<file path="config.mk">
export PLATFORM = ihp-sg13g2
export DESIGN_NAME = program_sequencer
export DESIGN_NICKNAME = d
export VERILOG_FILES = /design/src/rtl/program_sequencer.sv
export SDC_FILE = /design/constraint.sdc
export NUM_CORES = 1
export LEC_CHECK = 0
export BUFFER_PORTS_ARGS = -buffer_cell sg13g2_buf_2
export CAP_MARGIN = 20
export CORE_ASPECT_RATIO = 1.4
export CORE_UTILIZATION = 40
export DETAILED_ROUTE_END_ITERATION = 10
export GPL_TIMING_DRIVEN = 0
export PLACE_DENSITY_LB_ADDON = 0.05
export SYNTH_ARGS = -nofsm -noshare
export SYNTH_HDL_FRONTEND = slang
export SYNTH_SLANG_ARGS = --single-unit
</file>
<file path="constraint.sdc">
create_clock -name clock -period 2.73 [get_ports clock]
set_input_delay 0.1365 -clock clock [delete_from_list [all_inputs] [get_ports clock]]
set_output_delay 0.1365 -clock clock [all_outputs]
set_load 0.005 [all_outputs]
</file>
<file path="src/rtl/program_sequencer.sv">
// -----------------------------------------------------------------------------
// program_sequencer
//
// Drives the instruction-memory address (pc) every cycle. It supports
// sequential increment, absolute jumps, signed relative branches, jumps
// through a writable far-target table, and call/return through a small
// LIFO return-address stack. Stack misuse is recorded in sticky error flags.
//
// Ports:
//   clock      rising-edge clock
//   start      asynchronous active-high reset (clears every state element)
//   stall      hold pc, stack, depth and flags; far-table writes still land
//   jump_en    take the transfer selected by jump_mode
//   jump_mode  00 absolute, 01 relative, 10 far-table, 11 return
//   call       with a taken jump of mode 00/01/10, push pc+1
//   target     jump operand from the instruction
//   far_we     far-table write enable
//   far_addr   far-table write index
//   far_data   far-table write data
//   pc         current program counter (registered)
//   depth      live stack occupancy (registered)
//   ovf_err    sticky stack overflow (registered)
//   unf_err    sticky stack underflow (registered)
// -----------------------------------------------------------------------------
module program_sequencer #(
  parameter int PC_BITS     = 12,
  parameter int TARGET_BITS = 8,
  parameter int FAR_ENTRIES = 4,
  parameter int STACK_DEPTH = 4,
  localparam int FI = $clog2(FAR_ENTRIES),
  localparam int SC = $clog2(STACK_DEPTH) + 1
) (
  input  logic                   clock,
  input  logic                   start,
  input  logic                   stall,
  input  logic                   jump_en,
  input  logic [1:0]             jump_mode,
  input  logic                   call,
  input  logic [TARGET_BITS-1:0] target,
  input  logic                   far_we,
  input  logic [FI-1:0]          far_addr,
  input  logic [PC_BITS-1:0]     far_data,
  output logic [PC_BITS-1:0]     pc,
  output logic [SC-1:0]          depth,
  output logic                   ovf_err,
  output logic                   unf_err
);

  // Jump mode encodings.
  localparam logic [1:0] MODE_ABS = 2'b00;
  localparam logic [1:0] MODE_REL = 2'b01;
  localparam logic [1:0] MODE_FAR = 2'b10;
  localparam logic [1:0] MODE_RET = 2'b11;

  // Architectural state.
  logic [PC_BITS-1:0] pc_reg;
  logic [PC_BITS-1:0] pc_next;
  logic [SC-1:0]      depth_reg;
  logic [SC-1:0]      depth_next;
  logic               ovf_reg;
  logic               ovf_next;
  logic               unf_reg;
  logic               unf_next;

  // Storage. Both arrays must clear on reset, so they live in flops.
  logic [PC_BITS-1:0] far_mem   [FAR_ENTRIES];
  logic [PC_BITS-1:0] stack_mem [STACK_DEPTH];

  // Per-entry write strobes.
  logic [FAR_ENTRIES-1:0] far_sel;
  logic [STACK_DEPTH-1:0] push_sel;

  // Candidate next-pc values and stack status.
  logic               push_en;
  logic [PC_BITS-1:0] pc_inc;
  logic [PC_BITS-1:0] rel_target;
  logic [PC_BITS-1:0] far_target;
  logic [PC_BITS-1:0] top_value;
  logic               stack_full;
  logic               stack_empty;

  // pc+1 doubles as the sequential successor and the return address to push.
  assign pc_inc = pc_reg + PC_BITS'(1);

  // Relative branch: sign-extend the operand; the sum wraps naturally.
  assign rel_target = pc_reg + {{(PC_BITS-TARGET_BITS){target[TARGET_BITS-1]}}, target};

  // Only the low FI bits of the operand index the far table. The read uses
  // the pre-edge contents, so a same-cycle write to that index is not seen.
  assign far_target = far_mem[target[FI-1:0]];

  assign stack_full  = (depth_reg == SC'(STACK_DEPTH));
  assign stack_empty = (depth_reg == '0);

  // Top of stack is entry depth-1; zero when empty (never used in that case).
  always_comb begin
    top_value = '0;
    for (int i = 0; i < STACK_DEPTH; i++) begin
      if (depth_reg == SC'(i + 1)) begin
        top_value = stack_mem[i];
      end
    end
  end

  // Write decode for the far table and the stack slot at the current depth.
  generate
    for (genvar gi = 0; gi < FAR_ENTRIES; gi++) begin : g_far_sel
      assign far_sel[gi] = far_we && (far_addr == FI'(gi));
    end
    for (genvar gi = 0; gi < STACK_DEPTH; gi++) begin : g_push_sel
      assign push_sel[gi] = push_en && (depth_reg == SC'(gi));
    end
  endgenerate

  // Next-state decision. Priority: stall, then jump_en, then increment.
  always_comb begin
    pc_next    = pc_reg;
    depth_next = depth_reg;
    ovf_next   = ovf_reg;
    unf_next   = unf_reg;
    push_en    = 1'b0;

    if (!stall) begin
      if (jump_en) begin
        unique case (jump_mode)
          MODE_ABS: pc_next = PC_BITS'(target);
          MODE_REL: pc_next = rel_target;
          MODE_FAR: pc_next = far_target;
          MODE_RET: begin
            if (!stack_empty) begin
              pc_next    = top_value;
              depth_next = depth_reg - SC'(1);
            end else begin
              // Return with nothing to pop: fall through and flag it.
              pc_next  = pc_inc;
              unf_next = 1'b1;
            end
          end
          default: pc_next = pc_reg;
        endcase

        // A call rides on any taken non-return jump. When full, the push is
        // dropped but the jump itself still happens.
        if (call && (jump_mode != MODE_RET)) begin
          if (stack_full) begin
            ovf_next = 1'b1;
          end else begin
            push_en    = 1'b1;
            depth_next = depth_reg + SC'(1);
          end
        end
      end else begin
        pc_next = pc_inc;
      end
    end
  end

  // Control state.
  always_ff @(posedge clock or posedge start) begin
    if (start) begin
      pc_reg    <= '0;
      depth_reg <= '0;
      ovf_reg   <= 1'b0;
      unf_reg   <= 1'b0;
    end else begin
      pc_reg    <= pc_next;
      depth_reg <= depth_next;
      ovf_reg   <= ovf_next;
      unf_reg   <= unf_next;
    end
  end

  // Far-target table; writes are independent of stall.
  always_ff @(posedge clock or posedge start) begin
    if (start) begin
      for (int i = 0; i < FAR_ENTRIES; i++) begin
        far_mem[i] <= '0;
      end
    end else begin
      for (int i = 0; i < FAR_ENTRIES; i++) begin
        if (far_sel[i]) begin
          far_mem[i] <= far_data;
        end
      end
    end
  end

  // Return-address stack; a push writes the slot just above the top.
  always_ff @(posedge clock or posedge start) begin
    if (start) begin
      for (int i = 0; i < STACK_DEPTH; i++) begin
        stack_mem[i] <= '0;
      end
    end else begin
      for (int i = 0; i < STACK_DEPTH; i++) begin
        if (push_sel[i]) begin
          stack_mem[i] <= pc_inc;
        end
      end
    end
  end

  assign pc      = pc_reg;
  assign depth   = depth_reg;
  assign ovf_err = ovf_reg;
  assign unf_err = unf_reg;

endmodule

</file>
Word level (Yosys, flattened, before mapping). Index checks and enable logic that the tools add are counted. Widths: inputs -> output; s select.

Flip-flop bits (word level): 113. Bits in latches: 0. Memory bits (writable): 0. ROM bits: 0. Input port bits: 30. Output and inout port bits: 17. Word-level logic and storage cells: 63. Memories kept: 0.

Add/subtract/negate cells: 4. $mul: 0. Divide/modulo/power cells: 0. Magnitude comparators: 1. Eq/ne operators: 11. Shift operators: 0. Multiplexer cells: 18. Bitwise gates (word level): 2. Reductions and logical operators: 15.

Operators by type and width (count): $mux 12 (8); $pmux 12 s4 (1); $bmux 12 s2 (1); $add 12x1->12 const B (1); $add 12x12->12 (1); $mux 3 (4); $logic_and 1x1->1 (9); $eq 2x2->1 const B (4); $reduce_and 4->1 (2); $eq 3x2->1 const B (2); $eq 2x1->1 const B (2); $logic_not 2->1 (2); $mux 1 (4); $add 3x1->3 const B (1); $eq 3x1->1 const B (1); $eq 3x3->1 const B (1); $ge 3x3->1 const B (1); $logic_not 3->1 (1); $not 2->3 (1); $sub 3x1->3 const B (1); $ne 2x2->1 const B (1); $reduce_and 2->1 (1); $not 1->1 (1).

Longest topological paths before layout. Gate-level depths: netlist of run 1.

Depth after elaboration: 8. Mapped depth: 10. Depth with buffers taken out: 8.

Least setup slack after synthesis of run 1. OpenSTA, ideal clock, no wires.

Kind: flip-flop to flip-flop. Start: register pc_reg[1], in the netlist pc[1]. End: register pc_reg[11], in the netlist pc[11]. Setup time: 0.126 ns. Arrival: 1.405 ns. Required time: 2.604 ns. Slack: 1.199 ns. Stages on the path, launching flop included: 11. Buffers on the path: 2. Cells stage by stage: dfrbpq_1 -> buf_8 -> a22oi_1 -> o21ai_1 -> a21oi_2 -> a221oi_1 -> a22oi_1 -> buf_4 -> mux2_1 -> mux2_1 -> o21ai_1.

Cells in the longest elaborated chain, start to end: 4. Elaborated cells between the ends (all ways): 5.

RTL lines: start, declared (line 56) `logic [PC_BITS-1:0] pc_reg;`; start signal, assigned (line 166) `pc_reg <= pc_next;`; $add 12x1->12 (line 83) `assign pc_inc = pc_reg + PC_BITS'(1);`; $mux 12 (line 130) `if (!stack_empty) begin`; $pmux 12 s4 (line 125) `unique case (jump_mode)`; $mux 12 * (line 124) `if (jump_en) begin`.

Mark *: on every way between the ends. The rest lies on a longest branch, timed or not. A chain may end at the register's enable or synchronous reset.

Worst setup path in the final report of run 1.
Start: register pc_reg[0], in the netlist pc[0]. End: register pc_reg[9], in the netlist pc[9].

The elaborated chain is that of the path after synthesis.

==> out/metrics.sh, run 1 <==
GLOBALROUTE.TOTALOVERFLOW=0
CTS_H_TREE_LVLS=5
DIE_WIDTH_UM=177
WORSTSKEWPAIRLATENCY_NS=0.37
POSTSYNTHNETCOUNT=632
FILLERS=1571
POSTSYNTHAREAPERCELL_UM2=18.7
P_TOTAL_mW=6.93
WORST_EP_ARRIVAL_TIME_NS=2.44
CTS-ROOT-BUF='sg13g2_buf_8'
R2R_CELLS=10
MULTIINPUTGATEAREA_MM2=0.00517
CRIT_SLOWEST_CELL='sg13g2_nor4_1'
NUM-NETS-FINAL=790
FINAL_AREA_MM2=0.0138
SYN_INST=602
SETUP_REPAIR_AFTER_GLOBAL_ROUTING_MISSED_ITS_MARGIN='false'
PLACEABLECOREAREA_MM2=0.0277
DRT_PASS_1_ITERS=4
SYNTH_SEQ_CELLS=113
START_UTIL_PCT=40.6
POST-ROUTE-WORST-SETUP-SLACK_NS=0.536
SETUP_TNS_NS=0
DRIVE_ABOVE_1_SHARE_PCT=13.3
POWER_DENSITY_mW_PER_MM2=502
SYNTHTOLAYOUTAREAGROWTH_PCT=22.6
SETUP.WORST_PATH.START_CLASS='flop'
GRT_ANTENNA_BEFORE_REPAIR=0
DRT_ITER0_DRC=397
DRT-WIRELENGTH-PER-CELL_UM=34.8
MAXIMUM_ACHIEVABLE_FREQUENCY_MHz=456
CTS-HOLD-FIX-BUFFERS=12
HOLD_CRIT_PATH_TYPE='in -> reg'
NUMCLOCKSINKS=113
SYNTH_SEQUENTIAL_AREA_RATIO_PCT=49.2
N_TAP_CELL=0
DRTANTENNAVIOLNETS=0
CRITICAL-PATH-MAX-STAGE-DELAY_NS=0.46
ROUTE.FINAL.WIRE_LENGTH_UM=26900
YS.FLOP_TYPE='sg13g2_dfrbpq_1'
YOSYS_WARNINGS=1
NUMPLACEDINSTANCES=697
DIE_AREA_MM2=0.0413
CTS_SETUP_BUFFERS=0
GROUTE.USAGE.OVERALL_PCT=8.93
INSTANCES_NO_FILL=773
PLACE_WS_NS=0.572
SYNTH.LIB_CELLS_USED.DISTINCT=32
PEAKVDDDROP_uV=8110
PLACE.DETAILED.HPWL_UM=20700
WORSTPATHREQUIRED_NS=2.97
HOLD_VIOLATIONS=0
REGAREA_MM2=0.00554
CP_CELL_SEQUENCE='buf_2 > buf_1 > nand4_1 > nor4_1 > xor2_1 > mux2_1 > a21oi_1 > nor2_1 > nor2_1 > o21ai_1'
LARGEST_AREA_CONTRIBUTOR_IN_THE_SYNTHESIZED_NETLIST='sg13g2_dfrbpq_1'
WHS_NS=0.0832
TIMING.SLEW.HEADROOM_PCT=74.0
YOSYSMOSTFREQUENTCELL='sg13g2_dfrbpq_1'
WORST_PIN_SLEW_NS=0.651
NUM_ANTENNA_CELLS=0
FINAL_MIN_PERIOD_OVER_CLOCK_PERIOD_PCT=80.3
POST_DP_CELL_AREA_MM2=0.0120
GRT_START_MAX_NET_PINS=17
DRC_ERRORS=0
DIE_HEIGHT_UM=233
DRV.MAX_CAP_VIOLATION_COUNT=0
PLACEMENTROWS=52
FIN_CRIT_NS=2.19
HOLD-PATH-CELL-COUNT=3
WORST-PATH-MAX-FANOUT=8
CLOCKBUFFERDEPTH=3
IO_PINS=47
PLACEMENT.IO_BUFFERS=41
TOTAL_LEAKAGE_POWER_nW=969
GP_CONGESTION=0.490
GRT_PASS1_WL_UM=40400
CLKTRANSATPATHREGS_NS=0.03
CTS_RESIZED=0
TIMING.FINAL.MAX_SLEW_VIOLATIONS=0
ENDPOINT_KIND='flop'
FIN_UTIL_PCT=49.7
CTS_TREE='done'
FAILING_CHECKS='fanout limit'
CELL_OCCURRING_MOST_OFTEN_ALONG_THE_WORST_TIMING_PATH='sg13g2_nor2_1'
STATUS='finished, violations left'
SETUP_VIOLATIONS=0
VIAS_IN_THE_FIRST_GLOBAL_ROUTE=5496
CTS_BUFFER_COUNT=49
YOSYS.AREA.TOP_TYPE_SHARE_PCT=49.2
SYNTH_AREA_MM2=0.0113
MAX_FANOUT_VIOLATION_COUNT=1
WORSTSETUPPATHTYPE='reg -> reg'
SYNTH.AREA.TOP_CELLS='sg13g2_dfrbpq_1, sg13g2_mux2_1, sg13g2_mux4_1, sg13g2_nor2_1, sg13g2_o21ai_1'
VIA_COUNT=5351
ROUTED_VIA_DENSITY=6.92
CLOCK_SKEWS_NS=0.0120
SYNTH_COMMONEST_CELLS='sg13g2_dfrbpq_1, sg13g2_mux2_1, sg13g2_nor2_1'
[critical path: cells and delay by family (launching register included)]
family	cells	cell delay, ns
AO/OA/AOI/OAI	2	0.18
flip-flops	1	0.21
multiplexers	1	0.17
AND/OR/NAND/NOR	4	0.86
XOR/XNOR	1	0.34
buffers and inverters	2	0.29
[layer usage]
metal | global-route usage [%] | vias to the layer above | wire, um
Metal5 | 0 | - | 0
Metal1 | - | 2573 | -
Metal2 | 23.5 | 2539 | 14200
Metal3 | 12.3 | 239 | 10500
Metal4 | 1.25 | 0 | 2130
[logic make-up after synthesis]
kind of cell / count (synthesis) / share of synthesized area [%]
AOI/OAI and AO/OA: 123 / 11.0
xor gates and xnor gates: 22 / 2.84
and+or+nand+nor: 173 / 12.7
DFF: 113 / 49.2
buffers and inverters: 65 / 4.85
muxes: 106 / 19.4
[placed cells by master, fill, tap and decap left out, types with 14 or more instances in the layout]
| master | n |
|---|---|
| sg13g2_a21oi_1 | 41 |
| sg13g2_a22oi_1 | 21 |
| sg13g2_buf_1 | 93 |
| sg13g2_buf_16 | 17 |
| sg13g2_buf_2 | 46 |
| sg13g2_buf_8 | 35 |
| sg13g2_dfrbpq_1 | 113 |
| sg13g2_inv_1 | 30 |
| sg13g2_mux2_1 | 93 |
| sg13g2_nand2_1 | 44 |
| sg13g2_nand3_1 | 14 |
| sg13g2_nor2_1 | 59 |
| sg13g2_o21ai_1 | 42 |
| sg13g2_xnor2_1 | 16 |
[where the power goes]
| part | switching (mW) | internal [mW] |
|---|---|---|
| clock network | 0.705 | 1.75 |
| logic | 0.698 | 0.647 |
| registers | 0.179 | 2.95 |
[final timing paths]
path	from	end	slack [ns]
hold reg to reg	ovf_err	ovf_err	0.28
hold / removal	far_addr[1]	far_mem[46]	0.08
setup reg to reg	pc[0]	pc[9]	0.54
max in group asynchronous	start	stack_mem[17]	1.83
min in group asynchronous	start	pc[6]	0.18
setup / recovery	pc[0]	pc[9]	0.54
[final cells by class]
class | count | share of cell area [%]
flip-flops and latches | 113 | 40.1
clock buffers | 49 | 10.9
clock inverters | 15 | 0.592
multi-input cells | 424 | 37.5
plain buffers | 50 | 3.37
inverters | 15 | 0.592
repair buffers | 107 | 6.96
Note: power is estimated with default switching activity, not from simulation.
==> inputs of run 2 (changes only) <==
--- a/config.mk
+++ b/config.mk
@@ -5,6 +5,7 @@
 export SDC_FILE = /design/constraint.sdc
 export NUM_CORES = 1
 export LEC_CHECK = 0
+export ABC_AREA = 1
 export BUFFER_PORTS_ARGS = -buffer_cell sg13g2_buf_2
 export CAP_MARGIN = 20
 export CORE_ASPECT_RATIO = 1.4
==> constraint.sdc (replaced) <==
create_clock -name clock -period 1.8 [get_ports clock]
set_input_delay 0.09 -clock clock [delete_from_list [all_inputs] [get_ports clock]]
set_output_delay 0.09 -clock clock [all_outputs]
set_load 0.005 [all_outputs]
==> run 2 against run 1 <==
- via count increased by 10%
- critical path depth increased by 10
- final area decreased by 1.1%
- routed wire length increased by 3.7%
- setup slack got worse by 0.48 ns
- the flow still finishes with violations (fanout limit)
- sequential power increased by 49%
- synthesized cell count increased by 18%
- largest cell class unchanged
- cell count increased by 19%
==> out/metrics.sh, run 2 <==
ROUTE.FINAL.WIRE_LENGTH_UM=27900  # +3.7%
POWER_SHARE_OF_THE_SEQUENTIAL_GROUP_PCT=47.0  # +1.9 points
PLACE.DETAILED.HPWL_UM=20800  # +0.47%
POSTSYNTHAREAPERCELL_UM2=15.0  # -20%
CTS_TREE='done'
WORSTSETUPPATHTYPE='reg -> reg'
CTS-ROOT-BUF='sg13g2_buf_8'
DRV.MAX_CAP_VIOLATION_COUNT=0  # unchanged
CLKTRANSATPATHREGS_NS=0.02  # about the same
SETUP_REPAIR_AFTER_GLOBAL_ROUTING_MISSED_ITS_MARGIN='true'
CRITICAL-PATH-MAX-STAGE-DELAY_NS=0.21  # -0.25 ns
NUMPLACEDINSTANCES=809  # +16%
NUM_ANTENNA_CELLS=0  # unchanged
PEAKVDDDROP_uV=11300  # +39%
CTS_H_TREE_LVLS=5  # unchanged
ENDPOINT_KIND='flop'
DRIVE_ABOVE_1_SHARE_PCT=14.5  # +1.2 points
WHS_NS=0.0230  # -0.0602 ns
ROUTED_VIA_DENSITY=6.39  # -7.7%
PLACEMENTROWS=50  # -3.8%
DRTANTENNAVIOLNETS=0  # unchanged
DRT_ITER0_DRC=369  # -7.1%
TIMING.FINAL.MAX_SLEW_VIOLATIONS=0  # unchanged
REGAREA_MM2=0.00554  # about the same
FINAL_MIN_PERIOD_OVER_CLOCK_PERIOD_PCT=97.1  # +17 points
SYNTH_SEQ_CELLS=113  # unchanged
LAYOUT.CELLS.MOST_COMMON_LIST='sg13g2_nand2_1, sg13g2_o21ai_1, sg13g2_buf_1'
GP_CONGESTION=0.481  # -1.8%
NUMCLOCKSINKS=113  # unchanged
SYNTH_AREA_MM2=0.0107  # -4.8%
CLOCK_SKEWS_NS=0.00564  # -0.00639 ns
CLOCKBUFFERDEPTH=3  # unchanged
GROUTE.USAGE.OVERALL_PCT=9.50  # +0.56 points
GRT_ANTENNA_BEFORE_REPAIR=0  # unchanged
SYNTH.AREA.TOP_CELLS='sg13g2_dfrbpq_1, sg13g2_o21ai_1, sg13g2_nand2_1, sg13g2_a22oi_1, sg13g2_inv_1'
LARGEST_AREA_CONTRIBUTOR_IN_THE_SYNTHESIZED_NETLIST='sg13g2_dfrbpq_1'
CTS_BUFFER_COUNT=49  # unchanged
DRT_PASS_1_ITERS=5  # +1
YOSYSMOSTFREQUENTCELL='sg13g2_nand2_1'
P_TOTAL_mW=9.88  # +43%
WORST-PATH-MAX-FANOUT=4  # -4
P_INT_mW=7.66  # +43%
POSTSYNTHNETCOUNT=742  # +17%
MOSTFREQUENTLAYOUTCELL='sg13g2_nand2_1'
YOSYS.AREA.TOP_TYPE_SHARE_PCT=51.7  # +2.5 points
POWER.SWITCHING_FRACTION_PCT=22.5  # -0.37 points
FIN_CRIT_NS=1.75  # -0.446 ns
DRT-WIRELENGTH-PER-CELL_UM=30.2  # -13%
TIMING.SLEW.HEADROOM_PCT=87.8  # +14 points
YS.FLOP_TYPE='sg13g2_dfrbpq_1'
DIE_AREA_MM2=0.0396  # -4.0%
N_TAP_CELL=0  # unchanged
SYNTHTOLAYOUTAREAGROWTH_PCT=27.4
SYNTH_COMMONEST_CELLS='sg13g2_nand2_1, sg13g2_o21ai_1, sg13g2_dfrbpq_1'
CELL_OCCURRING_MOST_OFTEN_ALONG_THE_WORST_TIMING_PATH='sg13g2_nand2_2'
WORST_PIN_SLEW_NS=0.306  # -0.345 ns
INSTANCES_NO_FILL=922  # +19%
WORSTPATHREQUIRED_NS=2.05  # -0.92 ns
FILLERS=1529  # -2.7%
GRT_START_MAX_NET_PINS=17  # unchanged
HOLD_CRIT_PATH_TYPE='in -> reg'
CRIT_SLOWEST_CELL='sg13g2_dfrbpq_2'
MAXIMUM_ACHIEVABLE_FREQUENCY_MHz=572  # +26%
PLACEMENT.IO_BUFFERS=43  # +4.9%
STATUS='finished, violations left'
SYN_INST=712  # +18%
FIN_UTIL_PCT=52.4  # +2.7 points
WORSTSKEWPAIRLATENCY_NS=0.37  # about the same
GLOBALROUTE.TOTALOVERFLOW=0  # unchanged
VIAS_IN_THE_FIRST_GLOBAL_ROUTE=5713  # +3.9%
DRC_ERRORS=0  # unchanged
TIMING.CRITICAL_PATH.BUF_INV=1  # -1
FAILING_CHECKS='fanout limit'
MAX_FANOUT_VIOLATION_COUNT=1  # unchanged
HOLD_VIOLATIONS=0  # unchanged
GRT_PASS1_WL_UM=41400  # +2.5%
VIA_COUNT=5894  # +10%
SETUP_TNS_NS=0  # unchanged
MULTIINPUTGATEAREA_MM2=0.00456  # -12%
TOTAL_LEAKAGE_POWER_nW=861  # -11%
SWITCHINGPOWER_mW=2.22  # +40%
PLACEABLECOREAREA_MM2=0.0260  # -6.1%
POWER_DENSITY_mW_PER_MM2=724  # +44%
SETUP_VIOLATIONS=0  # unchanged
NUM-NETS-FINAL=939  # +19%
IO_PINS=47  # unchanged
WORST_EP_ARRIVAL_TIME_NS=2.00  # -0.44 ns
SYNTH_SEQUENTIAL_AREA_RATIO_PCT=51.7  # +2.5 points
CP_CELL_SEQUENCE='buf_8 > nand2_2 > o21ai_1 > nand2_1 > nand2_2 > nand2_2 > nand2_2 > nand2_2 > nand2_2 > nand3_1 > nand2_1 > nand3_1 > nand2_2 > nand3_1 > nand2_1 > nand2_1 > nand3_1 > nand2_1 > nand2_2 > nand2_2'
PWR-SHARE-COMB_PCT=15.2  # -4.2 points
DIE_HEIGHT_UM=229  # -2.1%
POWER.CLOCK.FRACTION_PCT=37.8  # +2.3 points
SYNTH.LIB_CELLS_USED.DISTINCT=27  # -16%
CRIT_FAMILY='simple AND/OR/NAND/NOR gates'
YOSYS_WARNINGS=1  # unchanged
SETUP.WORST_PATH.START_CLASS='flop'
DIE_WIDTH_UM=173  # -2.0%
START_UTIL_PCT=41.1  # +0.56 points
-- run 2: stage by stage --
stage / worst slack [ns] / cell area (um^2)
after floorplan: 0.193 / 10700
after global placement: -0.120 / 11100
after detailed placement: -0.365 / 11500
after CTS: -0.0150 / 13500
after global routing: -0.114 / 13600
final: 0.0525 / 13600
-- run 2: what timing repair did --
item	CTS	global route
pin swaps	12	22
setup buffers	24	14
endpoints found under the setup margin	15	23
gates resized for setup	10	19
hold buffers	14	0
hold endpoints to repair	50	0
-- run 2: worst min-delay path, delay by kind of cell --
| kind | cells | cell delay [ns] |
|---|---|---|
| simple gates | 2 | 0.11 |
| buf+inv | 1 | 0.10 |
| compound gates | 1 | 0.04 |
-- run 2: area by class of cell --
type	count	share of cell area, %
buffer	39	2.49
clock buffer	49	11.0
clock inverter	15	0.598
inverter	60	2.43
multi-input combinational	500	33.4
sequential	113	40.6
timing repair buffer	146	9.45
-- run 2: kinds of logic (layout without fill, tap and decap cells) --
logic type             after synthesis  after routing  share of synthesized area (%)
buffers and inverters               99            309                           6.22
AO/OA/AOI/OAI                      210            210                           18.9
multiplexers                        12             12                           2.03
flip-flops                         113            113                           51.7
XOR/XNOR                            10             10                           1.36
AND/OR/NAND/NOR                    268            268                           19.8
-- run 2: metal layers --
layer   GRT usage (%)  vias to the layer above  wire length (um)
Metal5              0                        -                 3
Metal4          0.197                        2              1270
Metal3           12.8                      193             10700
Metal2           26.9                     2792             15900
Metal1              -                     2907                 -
-- run 2: final timing paths --
path / to / depth (start not counted) / from / slack (ns)
setup / recovery: pc[11] / 20 / pc[0] / 0.05
hold / removal: pc[9] / 4 / jump_en / 0.02
setup reg to reg: pc[11] / 20 / pc[0] / 0.05
hold reg to reg: ovf_err / 1 / ovf_err / 0.28
max in group asynchronous: unf_err / 6 / start / 0.95
min in group asynchronous: stack_mem[7] / 3 / start / 0.11
-- run 2: power groups by stage --
stage	Clock (mW)	Sequential [mW]	Combinational, mW
final	3.74	4.65	1.50
after global routing	3.89	4.69	1.67
after CTS	3.75	4.64	1.46
after detailed placement	0	4.66	1.37
after global placement	0	4.65	1.30
after floorplan	0	4.58	0.938
==> inputs of run 3 (changes only) <==
==> constraint.sdc (replaced) <==
create_clock -name clock -period 1.8 [get_ports clock]
set_input_delay 0.36 -clock clock [delete_from_list [all_inputs] [get_ports clock]]
set_output_delay 0.36 -clock clock [all_outputs]
set_load 0.005 [all_outputs]
==> run 3 against run 2 <==
- critical path type unchanged
- first-iteration DRC count is 1.4% lower
- critical endpoint unchanged
- sequential power hardly changed
- highest routed layer unchanged
- the run still ends with fanout limit unresolved
- hold slack better by 0.20 ns
==> out/metrics.sh, run 3 (same netlist as run 2, synthesis figures left out) <==
DRTANTENNAVIOLNETS=0  # unchanged
MOSTFREQUENTLAYOUTCELL='sg13g2_nand2_1'
DRT-WIRELENGTH-PER-CELL_UM=30.6  # +1.2%
PLACEABLECOREAREA_MM2=0.0260  # unchanged
NUM-NETS-FINAL=925  # -1.5%
CTS-HOLD-FIX-BUFFERS=0  # -14
P_TOTAL_mW=9.87  # -0.14%
SETUP.WORST_PATH.START_CLASS='flop'
GROUTE.USAGE.OVERALL_PCT=9.45  # -0.042 points
CTS-ROOT-BUF='sg13g2_buf_8'
CTS_TREE='done'
DETAIL_ROUTE.WIRELENGTH.METAL2_UM=15900  # -0.33%
POWER_DENSITY_mW_PER_MM2=735  # +1.5%
N_TAP_CELL=0  # unchanged
FINAL_AREA_MM2=0.0134  # -1.6%
DR_WL_METAL3_UM=10700  # +0.23%
SYNTHTOLAYOUTAREAGROWTH_PCT=25.4
HOLD_VIOLATIONS=0  # unchanged
PLACEMENT.IO_BUFFERS=43  # unchanged
CTS_H_TREE_LVLS=5  # unchanged
GRT_UTIL_METAL2_PCT=26.7  # -0.19 points
PLACEMENTROWS=50  # unchanged
POST_DP_CELL_AREA_MM2=0.0115  # unchanged
WORST_EP_ARRIVAL_TIME_NS=2.00  # about the same
GLOBALROUTE.TOTALOVERFLOW=0  # unchanged
GRT_ANTENNA_BEFORE_REPAIR=0  # unchanged
DRC_ERRORS=0  # unchanged
DIE_HEIGHT_UM=229  # unchanged
IO_PINS=47  # unchanged
PEAKVDDDROP_uV=11300  # about the same
DETAILROUTE.WIRELENGTH.METAL4_UM=1200  # -5.3%
GRT_PASS1_WL_UM=41100  # -0.70%
SETUP_VIOLATIONS=0  # unchanged
NUM_ANTENNA_CELLS=0  # unchanged
DIE_WIDTH_UM=173  # unchanged
CELL_OCCURRING_MOST_OFTEN_ALONG_THE_WORST_TIMING_PATH='sg13g2_nand2_2'
CRITICAL-PATH-MAX-STAGE-DELAY_NS=0.21  # about the same
ENDPOINT_KIND='flop'
GLOBALROUTEMETAL4UTIL_PCT=0.197  # unchanged
MAX_FANOUT_VIOLATION_COUNT=1  # unchanged
CP_CELL_SEQUENCE='buf_8 > nand2_2 > o21ai_1 > nand2_1 > nand2_2 > nand2_2 > nand2_2 > nand2_2 > nand2_2 > nand3_1 > nand2_1 > nand3_1 > nand2_2 > nand3_1 > nand2_1 > nand2_1 > nand3_1 > nand2_1 > nand2_2 > nand2_2'
LAYOUT.CELLS.MOST_COMMON_LIST='sg13g2_nand2_1, sg13g2_o21ai_1, sg13g2_buf_1'
TOTAL_LEAKAGE_POWER_nW=870  # +1.1%
CLKTRANSATPATHREGS_NS=0.02  # about the same
STATUS='finished, violations left'
TIMING.FINAL.MAX_SLEW_VIOLATIONS=0  # unchanged
ROUTE.FINAL.WIRE_LENGTH_UM=27800  # -0.35%
CLOCKBUFFERDEPTH=3  # unchanged
DRV.MAX_CAP_VIOLATION_COUNT=0  # unchanged
TIMING.SLEW.HEADROOM_PCT=88.3  # +0.53 points
NUMCLOCKSINKS=113  # unchanged
WORSTSETUPPATHTYPE='reg -> reg'
SETUP_TNS_NS=0  # unchanged
CTS_BUFFER_COUNT=49  # unchanged
WORSTPATHREQUIRED_NS=2.05  # about the same
START_UTIL_PCT=41.1  # unchanged
ROUTED_VIA_DENSITY=6.47  # +1.2%
SETUP_REPAIR_AFTER_GLOBAL_ROUTING_MISSED_ITS_MARGIN='true'
DIE_AREA_MM2=0.0396  # unchanged
CLOCK_SKEWS_NS=0.00652  # +0.000876 ns
GR_UTIL_METAL3_PCT=12.8  # about the same
WORST_PIN_SLEW_NS=0.292  # -0.0133 ns
DRT_PASS_1_ITERS=4  # -1
VIA_COUNT=5877  # -0.29%
CRIT_SLOWEST_CELL='sg13g2_dfrbpq_2'
MAXIMUM_ACHIEVABLE_FREQUENCY_MHz=572  # -0.12%
WORST-PATH-MAX-FANOUT=4  # unchanged
FAILING_CHECKS='fanout limit'
PLACE.DETAILED.HPWL_UM=20800  # unchanged
GP_CONGESTION=0.481  # unchanged
BUSIEST_LAYER='Metal2'
DRIVE_ABOVE_1_SHARE_PCT=15.0  # +0.44 points
WORSTSKEWPAIRLATENCY_NS=0.37  # about the same
DRT_ITER0_DRC=364  # -1.4%
GRT_START_MAX_NET_PINS=17  # unchanged
FINAL_MIN_PERIOD_OVER_CLOCK_PERIOD_PCT=97.2  # +0.12 points
FIN_CRIT_NS=1.75  # +0.00216 ns
HOLD_CRIT_PATH_TYPE='in -> reg'
VIAS_IN_THE_FIRST_GLOBAL_ROUTE=5640  # -1.3%
## run 3: cell count changes in the layout (fill, tap and decap cells not counted), sizes merged
cell	previous run	this run
dlygate4sd3	14	0
## run 3: final timing paths
path / startpoint / endpoint / slack, ns / cells after the start
worst max-delay path: pc[0] / pc[11] / 0.05 / 20
worst min-delay path: call / depth[0] / 0.23 / 4
worst max register to register: pc[0] / pc[11] / 0.05 / 20
worst min register to register: ovf_err / ovf_err / 0.28 / 1
max in group asynchronous: start / unf_err / 0.68 / 6
min in group asynchronous: start / stack_mem[7] / 0.38 / 3
## run 3: per-layer routing
layer,share of wire (%),vias to the layer above
Metal5,0.011,-
Metal4,4.3,2
Metal3,38,187
Metal2,57,2810
Metal1,-,2878
## run 3: what timing repair did
action                     4_1_cts  5_1_grt
pin swaps                       12       22
setup buffers                   24       14
setup endpoints to repair       15       53
resized for setup               10       21
## run 3: where the power goes
group	switching, mW	internal (mW)	total (mW)
clock	1.08	2.65	3.74
combinational	0.854	0.629	1.48
sequential	0.287	4.36	4.65
total	2.22	7.64	9.87
## run 3: cell type report
| type | count | area (um^2) |
|---|---|---|
| multi-input combinational | 500 | 4560 |
| clock buffer | 49 | 1500 |
| clock inverter | 15 | 81.6 |
| inverter | 60 | 334 |
| sequential | 113 | 5540 |
| buffer | 39 | 339 |
| fill | 1545 | 12600 |
| timing repair buffer | 132 | 1060 |
## run 3: critical path: cells and delay by family (launching register included)
| family | cells | cell delay, ns |
|---|---|---|
| and+or+nand+nor | 18 | 1.23 |
| buffers and inverters | 1 | 0.08 |
| DFF | 1 | 0.21 |
| AOI/OAI and AO/OA | 1 | 0.13 |
## run 3: per-stage QoR
| stage | hold slack (ns) | cells | setup WS, ns | utilization, % |
|---|---|---|---|---|
| final | 0.225 | 908 | 0.0503 | 51.6 |
| after detailed placement | 0.276 | 809 | -0.365 | 44.1 |
| after floorplan | 0.266 | 712 | 0.153 | - |
| after global placement | 0.276 | 755 | -0.249 | 42.6 |
| after CTS | 0.213 | 897 | -0.0150 | 51.1 |
| after global routing | 0.205 | 908 | -0.114 | 51.6 |
